--- config.mk ---
export PLATFORM = ihp-sg13g2
export DESIGN_NAME = limit_counter
export DESIGN_NICKNAME = d
export VERILOG_FILES = /design/src/rtl/limit_counter.sv
export SDC_FILE = /design/constraint.sdc
export NUM_CORES = 1
export LEC_CHECK = 0
export ABC_AREA = 1
export BUFFER_PORTS_ARGS = -buffer_cell sg13g2_buf_2
export CORE_MARGIN = 24
export CORE_UTILIZATION = 40
export CTS_BUF_LIST = sg13g2_buf_4
export DETAILED_ROUTE_END_ITERATION = 10
export PLACE_DENSITY_LB_ADDON = 0.3
export SKIP_LAST_GASP = 1
export SYNTH_ARGS = -nofsm -noshare
export SYNTH_HDL_FRONTEND = slang
export SYNTH_SLANG_ARGS = --single-unit
--- constraint.sdc ---
create_clock -name clk -period 2.3 [get_ports clk]
set_input_delay 0.23 -clock clk [delete_from_list [all_inputs] [get_ports clk]]
set_output_delay 0.23 -clock clk [all_outputs]
set_load 0.05 [all_outputs]
--- src/rtl/limit_counter.sv ---
// limit_counter: parametrised up/down counter with a double-buffered limit,
// wrap or saturate behaviour at the bounds, synchronous clear/load and
// status flags (terminal count, wrap pulse, saturation, sticky overflow).
//
// Optional feature: define LIMIT_COUNTER_PRESCALE_EN to divide step requests
// by PRESCALE. A step then happens only on every PRESCALE-th enabled cycle.
// Without the macro, every enabled cycle is a step and PRESCALE is ignored.
//
// The active bound (limit_q) is only refreshed from limit_i on clear, load
// or a wrap. This lets a period change take effect at a period boundary
// and never in the middle of a count.

module limit_counter #(
  parameter int WIDTH    = 8,
  parameter int PRESCALE = 4
) (
  input  logic             clk,
  input  logic             reset,
  input  logic             enable_i,
  input  logic             clear_i,
  input  logic             load_i,
  input  logic [WIDTH-1:0] load_value_i,
  input  logic             up_down_i,
  input  logic             mode_i,
  input  logic [WIDTH-1:0] limit_i,
  output logic [WIDTH-1:0] count_o,
  output logic             tc_o,
  output logic             wrap_pulse_o,
  output logic             sat_o,
  output logic             ovf_sticky_o
);

  localparam logic [WIDTH-1:0] ONE      = WIDTH'(1);
  localparam logic [WIDTH-1:0] ALL_ONES = {WIDTH{1'b1}};

  logic [WIDTH-1:0] count_q, count_d;
  logic [WIDTH-1:0] limit_q, limit_d;
  logic             wrap_q, wrap_d;
  logic             sat_q, sat_d;
  logic             ovf_q, ovf_d;
  logic             step_s;

`ifdef LIMIT_COUNTER_PRESCALE_EN
  // The prescaler needs at least one bit, even when PRESCALE is 1.
  localparam int PW = (PRESCALE > 1) ? $clog2(PRESCALE) : 1;
  localparam logic [PW-1:0] PRE_LAST = PW'(PRESCALE - 1);

  logic [PW-1:0] pre_q, pre_d;
  logic          pre_hit_s;

  // Prescaler next state: advance on enabled cycles and restart on clear/load.
  always_comb begin
    pre_d     = pre_q;
    pre_hit_s = 1'b0;
    if (clear_i || load_i) begin
      pre_d = '0;
    end else if (enable_i) begin
      if (pre_q == PRE_LAST) begin
        pre_d     = '0;
        pre_hit_s = 1'b1;
      end else begin
        pre_d = pre_q + PW'(1);
      end
    end else begin
      pre_d = pre_q;
    end
  end

  // Prescaler register.
  always_ff @(posedge clk or negedge reset) begin
    if (!reset) begin
      pre_q <= '0;
    end else begin
      pre_q <= pre_d;
    end
  end

  assign step_s = enable_i & pre_hit_s;
`else
  assign step_s = enable_i;
`endif

  // Counter next state: clear beats load, and load beats a step.
  always_comb begin
    count_d = count_q;
    limit_d = limit_q;
    wrap_d  = 1'b0;
    sat_d   = sat_q;
    ovf_d   = ovf_q;
    if (clear_i) begin
      count_d = '0;
      limit_d = limit_i;
      sat_d   = 1'b0;
      ovf_d   = 1'b0;
    end else if (load_i) begin
      // Clamp against the limit being captured now, not the old one.
      limit_d = limit_i;
      count_d = (load_value_i > limit_i) ? limit_i : load_value_i;
      sat_d   = 1'b0;
    end else if (step_s) begin
      if (up_down_i) begin
        if (count_q < limit_q) begin
          count_d = count_q + ONE;
          sat_d   = 1'b0;
        end else if (!mode_i) begin
          // A wrap is a safe point to pick up a new period.
          count_d = '0;
          limit_d = limit_i;
          wrap_d  = 1'b1;
          sat_d   = 1'b0;
          ovf_d   = 1'b1;
        end else begin
          sat_d = 1'b1;
          ovf_d = 1'b1;
        end
      end else begin
        if (count_q != '0) begin
          count_d = count_q - ONE;
          sat_d   = 1'b0;
        end else if (!mode_i) begin
          // A downward wrap reloads to the newly captured limit.
          count_d = limit_i;
          limit_d = limit_i;
          wrap_d  = 1'b1;
          sat_d   = 1'b0;
          ovf_d   = 1'b1;
        end else begin
          sat_d = 1'b1;
          ovf_d = 1'b1;
        end
      end
    end else begin
      // No step: hold the state. wrap_d is already 0, so the pulse ends.
      count_d = count_q;
      limit_d = limit_q;
    end
  end

  // Counter, active limit and flag registers.
  always_ff @(posedge clk or negedge reset) begin
    if (!reset) begin
      count_q <= '0;
      limit_q <= ALL_ONES;
      wrap_q  <= 1'b0;
      sat_q   <= 1'b0;
      ovf_q   <= 1'b0;
    end else begin
      count_q <= count_d;
      limit_q <= limit_d;
      wrap_q  <= wrap_d;
      sat_q   <= sat_d;
      ovf_q   <= ovf_d;
    end
  end

  assign count_o      = count_q;
  assign tc_o         = up_down_i ? (count_q == limit_q) : (count_q == '0);
  assign wrap_pulse_o = wrap_q;
  assign sat_o        = sat_q;
  assign ovf_sticky_o = ovf_q;

endmodule
# After elaboration in Yosys (flattened, before gate mapping)
# Index checks and enable logic that the tools add are counted.
# W data, S select, Z words.
[totals] regBits=19 latch_bits=0 ram_bits=0 rom_bits=0 input_bits=23 output_inout_bits=12 elab_cells=61 mem_count=0
[op_classes] add_sub_neg=2 mul=0 div=0 magnitude_cmp=2 n_eq_ne=8 n_shift=0 n_mux=37 bitwise_logic=0 n_reduce_logical=7
[ops] cell="$mux W8" count=16
[ops] cell="$mux W1" count=21
[ops] cell="$ne A5 B4 Y1 const B" count=2
[ops] cell="$add A8 B1 Y8 const B" count=1
[ops] cell="$eq A8 B8 Y1" count=1
[ops] cell="$gt A8 B8 Y1" count=1
[ops] cell="$logic_not A8 Y1" count=1
[ops] cell="$lt A8 B8 Y1" count=1
[ops] cell="$ne A4 B4 Y1 const B" count=2
[ops] cell="$reduce_bool A8 Y1" count=1
[ops] cell="$sub A8 B1 Y8 const B" count=1
[ops] cell="$ne A3 B3 Y1 const B" count=2
[ops] cell="$reduce_and A3 Y1" count=2
[ops] cell="$reduce_and A4 Y1" count=1
[ops] cell="$reduce_bool A3 Y1" count=1
[ops] cell="$ne A2 B2 Y1 const B" count=1
[ops] cell="$reduce_bool A2 Y1" count=1

# Depth between registers and ports, before layout
# Gate-level depths: netlist of run 1.
[logic_depth] depth_word=6 depth_mapped=15 ltp_nobuf=14

# Least setup slack after synthesis of run 1
# No wires, ideal clock.
[synth_timing] path_kind="reg-to-reg" startpoint="reg count_q[0] (netlist: count_o[0])" endpoint="reg limit_q[0]" setup_time_ns=0.126 t_arrival_ns=1.410 path_slack_ns=0.764 stages_incl_launch_ff=12 n_path_buf=2 path_cell_list="dfrbpq_1 > nor2_2 > nand3_1 > nor3_2 > nand3_1 > nand2_2 > nand2_2 > inv_2 > o21ai_1 > buf_4 > buf_16 > o21ai_1"
[synth_via] elab_chain_cells=3 elab_cells_between_ends=5
[synth_lines] element="from (decl)" line_no="36" rtl="logic [WIDTH-1:0] count_q, count_d;"
[synth_lines] element="from (signal assigned)" line_no="148" rtl="count_q <= count_d;"
[synth_lines] element="$lt A8 B8 Y1 or $reduce_bool A8 Y1 (tied branches)" line_no="102, 117"
[synth_lines] element="$ne A4 B4 Y1 (no line)"
[synth_lines] element="$reduce_and A3 Y1 (no line) *"
[synth_lines] element="to (signal assigned)" line_no="149" rtl="limit_q <= limit_d;"
[synth_lines] element="to (decl)" line_no="37" rtl="logic [WIDTH-1:0] limit_q, limit_d;"
# Mark *: on every way between the ends. The rest lies on a longest branch, timed or not.
# A chain may end at the register's enable or synchronous reset.

# Worst setup path after layout of run 1
[layout_timing] startpoint="reg count_q[0] (netlist: count_o[0])" endpoint="reg count_q[4] (netlist: count_o[4])"
[layout_via] elab_chain_cells=6 elab_cells_between_ends=13
[layout_lines] element="$sub A8 B1 Y8 (tied with other cells)" line_no="118" rtl="count_d = count_q - ONE;"
[layout_lines] element="$mux W8, on equally long branches" line_no="117, 102"
[layout_lines] element="$mux W8" line_no="101" rtl="if (up_down_i) begin"
[layout_lines] element="$mux W8" line_no="100" rtl="end else if (step_s) begin"
[layout_lines] element="$mux W8" line_no="95" rtl="end else if (load_i) begin"
[layout_lines] element="$mux W8" line_no="90" rtl="if (clear_i) begin"
# Several ways; a longest one is shown, not always the timed one. The select of a mux whose other input is x is not followed.

==> metrics.log, run 1 <==
INFO  metric required = 2380 ps
INFO  metric core_area = 0.00671 mm2
INFO  metric final.period_utilization = 0.785
INFO  metric tns = 0 ps
INFO  metric dpl-instance-area = 0.00314 mm2
INFO  metric post-dp-hpwl = 5250 um
INFO  metric first_global_vias = 1676
INFO  metric path_class = reg -> reg
INFO  metric netlist_instances = 253
INFO  metric placement.setup.worst_slack = 520 ps
INFO  metric drc = 0
INFO  metric finalNetCount = 319
INFO  metric yosys.area.top_type_share = 0.324
INFO  metric wire_per_inst = 20.9 um
INFO  metric route.vias.total = 1624
INFO  metric crit_path_max_fanout = 8
INFO  metric post_synth_main_area_contributors = sg13g2_dfrbpq_1 (32%), sg13g2_nand2_1 (17%), sg13g2_nor2_1 (8.8%)
INFO  metric clock_period_minus_final_worst_setup_slack = 1810 ps
INFO  metric finalInstanceArea = 0.00322 mm2
INFO  metric timing.fmax = 554 MHz
INFO  metric layout.cells.non_filler = 295
INFO  metric grt_first_pass_wirelength = 9850 um
INFO  metric yosysTopAreaCell = sg13g2_dfrbpq_1
INFO  metric buffer_ports.inserted = 34
INFO  metric drv.max_cap_violation_count = 0
INFO  metric post-cts-setup-buffers = 0
INFO  metric mostFrequentLayoutCell = sg13g2_nand2_1
INFO  metric timing.hold.ws = 173 ps
INFO  metric cts_inserted_buffers = 5
INFO  metric routabilityCongestion = 0.497
INFO  metric antenna_found_initial = 0
INFO  metric clock-skew-final = 5.73 ps
INFO  metric leakage = 226 nW
INFO  metric routed_wirelength = 6180 um
INFO  metric hold_buffers = 0
INFO  metric cts.clk_slew.worst_paths = 40 ps
INFO  metric hold_path_class = in -> reg
INFO  metric route.detailed.vias_per_inst = 5.51
INFO  metric maxSlewViolCount = 0
INFO  metric setup.worst_path.start_class = flop
INFO  metric mostFrequentLayoutCells = sg13g2_nand2_1 (67), sg13g2_nor2_1 (35), sg13g2_inv_1 (34), sg13g2_buf_2 (34), sg13g2_nand3_1 (22)
INFO  metric final-hold-violation-count = 0
INFO  metric clock_sinks = 19
INFO  metric first_pass_iters = 4
INFO  metric worstSkewPairLatency = 190 ps
INFO  metric track_usage = 0.0503
INFO  metric cts-root-buf = sg13g2_buf_4
INFO  metric synth_nets = 276
INFO  metric grt_overflow = 0
INFO  metric fp.dieH = 133 um
INFO  metric ant_nets = 0
INFO  metric synthesis.yosys.warnings = 1
INFO  metric sequential_fraction_of_the_synthesis_area = 0.324
INFO  metric peakVddDrop = 0.00196 V
INFO  metric finish.utilization = 0.480
INFO  metric tightest_slew = 268 ps
INFO  metric num_tap_cells = 0
INFO  metric rows = 21
INFO  metric total_power = 1.03 mW
INFO  metric power_density = 320 mW/mm2
INFO  metric syn_area = 0.00287 mm2
INFO  metric post_route_cells_drive_above_1_share = 0.156
INFO  metric fanout_violations = 0
INFO  metric placed_cells_incl_taps = 289
INFO  metric areaGrowthSynthToFinish = 12.1%
INFO  metric run_status = completed
INFO  metric antenna_diode_count = 0
INFO  metric cts_max_level = 2
INFO  metric ys_seq_elements = 19
INFO  metric ctsLongestPathBuffers = 2
INFO  metric setup_viol = 0
INFO  metric critPathCaptureType = flop
INFO  metric die_outline_area = 0.0176 mm2
INFO  metric final_critical_path_setup_slack = 494 ps
INFO  metric die_x = 133 um
INFO  metric worst_slew_margin_rel = 0.893
INFO  metric critPathArrivalTime = 1880 ps
INFO  metric synth_cell_types = 22
INFO  metric grt_setup_unrepaired = false
INFO  metric grt_max_degree = 9
INFO  metric ctsResizeCount = 0
INFO  metric pin_count = 35
INFO  metric drtIter0Drc = 95
INFO  metric synth_area_per_cell = 11.4 um2
INFO  metric start_util = 0.428
INFO  metric cts_tree = done
-- critical path: stages, from the launching register on --
cell,delay (ps)
sg13g2_dfrbpq_1,250
sg13g2_nor2_2,130
sg13g2_nand3_1,200
sg13g2_nor3_2,170
sg13g2_nand3_1,230
sg13g2_nand2_2,90
sg13g2_nand2_2,90
sg13g2_nand2_2,40
sg13g2_nand2b_2,80
sg13g2_buf_1,150
sg13g2_inv_1,120
sg13g2_nand2_1,70
sg13g2_nor2b_1,70
-- power by group --
group	internal, mW	switching [mW]
clock network	0.0811	0.0755
logic	0.117	0.209
registers	0.507	0.0406
total	0.705	0.325
-- Yosys cell counts, drive strengths merged --
library cell / number
nand2b: 7
o21ai: 18
nand4: 1
buf: 4
nand3: 22
nor2b: 7
a22oi: 3
nor2: 36
a21oi: 20
nand2: 70
inv: 34
nand3b: 1
nor3: 2
dfrbpq: 19
xnor2: 9
-- cell type report --
class	instances	area [um2]
inverter	34	187
clock inverter	1	5.44
timing repair buffer	40	352
clock buffer	5	72.6
sequential	19	931
fill	443	3490
multi-input combinational	196	1670
-- registers in the layout (all words and copies together), names as in the netlist --
name,flops
limit_q,8
ovf_sticky_o,1
count_o,8
wrap_pulse_o,1
sat_o,1
-- path summary, 6_finish.rpt --
check | from | endpoint | slack [ps] | depth (start not counted)
worst max-delay path | count_o[0]$_DFFE_PN0P_ | count_o[4]$_DFFE_PN0P_ | 490 | 12
worst min-delay path | mode_i | wrap_pulse_o$_DFF_PN0_ | 170 | 2
worst max register to register | count_o[0]$_DFFE_PN0P_ | count_o[4]$_DFFE_PN0P_ | 490 | 12
worst min register to register | sat_o$_DFFE_PN0P_ | sat_o$_DFFE_PN0P_ | 300 | 2
max in group asynchronous | reset | count_o[7]$_DFFE_PN0P_ | 1760 | 2
min in group asynchronous | reset | ovf_sticky_o$_DFFE_PN0P_ | 250 | 1
-- layer usage --
metal	share of wire	wire (um)	up-vias	global-route usage
Metal1	-	-	899	-
Metal2	0.51	3170	696	0.119
Metal3	0.46	2840	29	0.0854
Metal4	0.028	170	0	0
Metal5	0	0	-	0
-- cell families (layout without fill, tap and decap cells) --
group / after synthesis / in the layout / synth area share
compound gates: 41 / 41 / 0.131
flops: 19 / 19 / 0.324
xor+xnor: 9 / 9 / 0.0455
simple gates: 146 / 146 / 0.406
buf+inv: 38 / 80 / 0.0935
(Power assumes the default switching activity.)
==> run 2, diff against run 1 <==
- clock period: 2.3 -> 1.5 ns (I/O delays scaled with it)
==> run 2 against run 1 <==
  * Sequential power rose by 52%
  * Non-clock buffer count rose by 15
  * Register-to-register slack got worse by 380 ps
  * Total power rose by 59%
  * Hold slack got worse by 77 ps
  * Critical path type is now reg -> out
  * Via count rose by 4.6%
  * Final area rose by 4.5%
  * Clock power rose by 52%
  * Largest power group unchanged
  * Utilization rose by 2.2 points
  * Combinational power rose by 75%
  * Setup slack got worse by 380 ps
  * Clock skew fell by 0.93 ps
==> metrics.log, run 2 (synthesized netlist as in run 1, its figures left out) <==
INFO  metric worstSkewPairLatency = 190 ps (about the same)
INFO  metric setup_viol = 0 (unchanged)
INFO  metric final-hold-violation-count = 0 (unchanged)
INFO  metric cts.clk_slew.worst_paths = 40 ps (about the same)
INFO  metric fp.dieH = 133 um (unchanged)
INFO  metric cts_max_level = 2 (unchanged)
INFO  metric filler_cell_count = 458 (was 443)
INFO  metric peakVddDrop = 0.00319 V (was 0.00196 V)
INFO  metric grt_first_pass_wirelength = 10500 um (was 9850 um)
INFO  metric routed_wirelength = 6610 um (was 6180 um)
INFO  metric regToRegStartpoint = count_o[1]$_DFFE_PN0P_ (was count_o[0]$_DFFE_PN0P_)
INFO  metric ant_nets = 0 (unchanged)
INFO  metric pin_count = 35 (unchanged)
INFO  metric timing.fmax = 723 MHz
INFO  metric maxSlewViolCount = 0 (unchanged)
INFO  metric tns = 0 ps (unchanged)
INFO  metric drv.max_cap_violation_count = 0 (unchanged)
INFO  metric crit_path_max_fanout = 6 (was 8)
INFO  metric critPathArrivalTime = 1230 ps (was 1880 ps)
INFO  metric run_status = completed (unchanged)
INFO  metric first_pass_iters = 4 (unchanged)
INFO  metric antenna_found_initial = 0 (unchanged)
INFO  metric drc = 0 (unchanged)
INFO  metric die_x = 133 um (unchanged)
INFO  metric core_area = 0.00671 mm2 (unchanged)
INFO  metric num_tap_cells = 0 (unchanged)
INFO  metric drtIter0Drc = 111 (was 95)
INFO  metric required = 1350 ps (was 2380 ps)
INFO  metric cts_tree = done (unchanged)
INFO  metric hold_buffers = 0 (unchanged)
INFO  metric mostFrequentLayoutCell = sg13g2_nand2_1 (unchanged)
INFO  metric route.vias.total = 1698 (was 1624)
INFO  metric ctsLongestPathBuffers = 2 (unchanged)
INFO  metric cts-root-buf = sg13g2_buf_4 (unchanged)
INFO  metric wire_per_inst = 21.3 um (was 20.9 um)
INFO  metric rows = 21 (unchanged)
INFO  metric post-dp-hpwl = 5560 um (was 5250 um)
INFO  metric clock-skew-final = 4.79 ps (was 5.73 ps)
INFO  metric critical_path.max_stage_delay = 210 ps (was 250 ps)
INFO  metric placed_cells_incl_taps = 298 (was 289)
INFO  metric detail_route.wirelength.metal2 = 3550 um (was 3170 um)
INFO  metric hp-start = mode_i (unchanged)
INFO  metric clock_period_minus_final_worst_setup_slack = 1380 ps
INFO  metric detail_route_metal3_wl = 2940 um (was 2840 um)
INFO  metric post_route_cells_drive_above_1_share = 0.187 (was 0.156)
INFO  metric fanout_violations = 0 (unchanged)
INFO  metric worstPathCellList = nor2_2 > nand3_1 > nor3_2 > nand2_1 > nor2_2 > nand2_1 > o21ai_1 > buf_4 (was nor2_2 > nand3_1 > nor3_2 > nand3_1 > nand2_2 > nand2_2 > nand2_2 > nand2b_2 > buf_1 > inv_1 > nand2_1 > nor2b_1)
INFO  metric buffer_ports.inserted = 34 (unchanged)
INFO  metric leakage = 214 nW (was 226 nW)
INFO  metric first_global_vias = 1723 (was 1676)
INFO  metric cpMaxStageDelayCell = sg13g2_dfrbpq_2 (was sg13g2_dfrbpq_1)
INFO  metric route.detailed.vias_per_inst = 5.48 (was 5.51)
INFO  metric final.period_utilization = 0.922
INFO  metric path_class = reg -> out (was reg -> reg)
INFO  metric grt_max_degree = 9 (unchanged)
INFO  metric power_density = 487 mW/mm2 (was 320 mW/mm2)
INFO  metric start_util = 0.428 (unchanged)
INFO  metric clock_sinks = 19 (unchanged)
INFO  metric hold_path_class = in -> reg (unchanged)
INFO  metric cp-startpoint = count_o[1]$_DFFE_PN0P_ (was count_o[0]$_DFFE_PN0P_)
INFO  metric antenna_diode_count = 0 (unchanged)
INFO  metric track_usage = 0.0532 (was 0.0503)
INFO  metric finalNetCount = 334 (was 319)
INFO  metric top_layer = Metal4 (unchanged)
INFO  metric worst_slew_margin_rel = 0.890 (was 0.893)
INFO  metric cts_inserted_buffers = 5 (unchanged)
INFO  metric grt_overflow = 0 (unchanged)
INFO  metric routabilityCongestion = 0.505 (was 0.497)
INFO  metric setup.worst_path.start_class = flop (unchanged)
INFO  metric critPathCaptureType = output pin (was flop)
INFO  metric dr_wl_metal4 = 114 um (was 170 um)
INFO  metric mostFrequentLayoutCells = sg13g2_nand2_1 (67), sg13g2_buf_2 (35), sg13g2_nor2_1 (33) (was sg13g2_nand2_1 (67), sg13g2_nor2_1 (35), sg13g2_inv_1 (34), sg13g2_buf_2 (34), sg13g2_nand3_1 (22))
INFO  metric layout.cells.non_filler = 310 (was 295)
INFO  metric tightest_slew = 276 ps (was 268 ps)
INFO  metric die_outline_area = 0.0176 mm2 (unchanged)
INFO  metric areaGrowthSynthToFinish = 17.2% (was 12.1%)
-- run 2: cell type report --
type / instances / area, um2 / share of cell area
clock inverter: 1 / 5.44 / 0.00162
inverter: 34 / 192 / 0.0571
multi-input combinational: 196 / 1680 / 0.499
timing repair buffer: 55 / 477 / 0.142
clock buffer: 5 / 72.6 / 0.0216
sequential: 19 / 938 / 0.279
-- run 2: worst max-delay path, delay by kind of cell (launching register included) --
kind,cells,cell delay [ps]
and+or+nand+nor,6,620
DFF,1,210
buffers and inverters,1,160
AOI/OAI and AO/OA,1,60
-- run 2: metal layers --
layer / global-route usage / up-vias
Metal1: - / 934
Metal2: 0.130 / 735
Metal3: 0.0874 / 29
Metal4: 0 / 0
Metal5: 0 / -
-- run 2: final timing paths --
path | to | slack (ps) | cells after the start
worst max-delay path | tc_o | 120 | 8
worst min-delay path | wrap_pulse_o$_DFF_PN0_ | 100 | 2
worst max register to register | count_o[2]$_DFFE_PN0P_ | 120 | 12
worst min register to register | sat_o$_DFFE_PN0P_ | 300 | 2
max in group asynchronous | count_o[0]$_DFFE_PN0P_ | 1030 | 2
min in group asynchronous | sat_o$_DFFE_PN0P_ | 160 | 1
-- run 2: stage by stage --
step                      power (mW)  cell area, um2  setup WS (ps)   util  hold slack [ps]
after floorplan                 1.22            2880           4.37      -              206
after global placement          1.37            3220           87.3  0.480              284
after detailed placement        1.38            3220           64.1  0.480              289
after CTS                       1.62            3300           41.3  0.492             89.8
after global routing            1.74            3370          -11.9  0.502             82.0
final                           1.64            3370            117  0.502             96.1
-- run 2: what timing repair did --
item	4_1_cts	5_1_grt
setup buffers	0	6
setup endpoints to repair	0	18
gates resized for setup	0	9
-- run 2: power breakdown --
group          internal (mW)  switching [mW]
clock network          0.124           0.114
logic                  0.210           0.359
registers              0.782          0.0498
total                   1.12           0.523
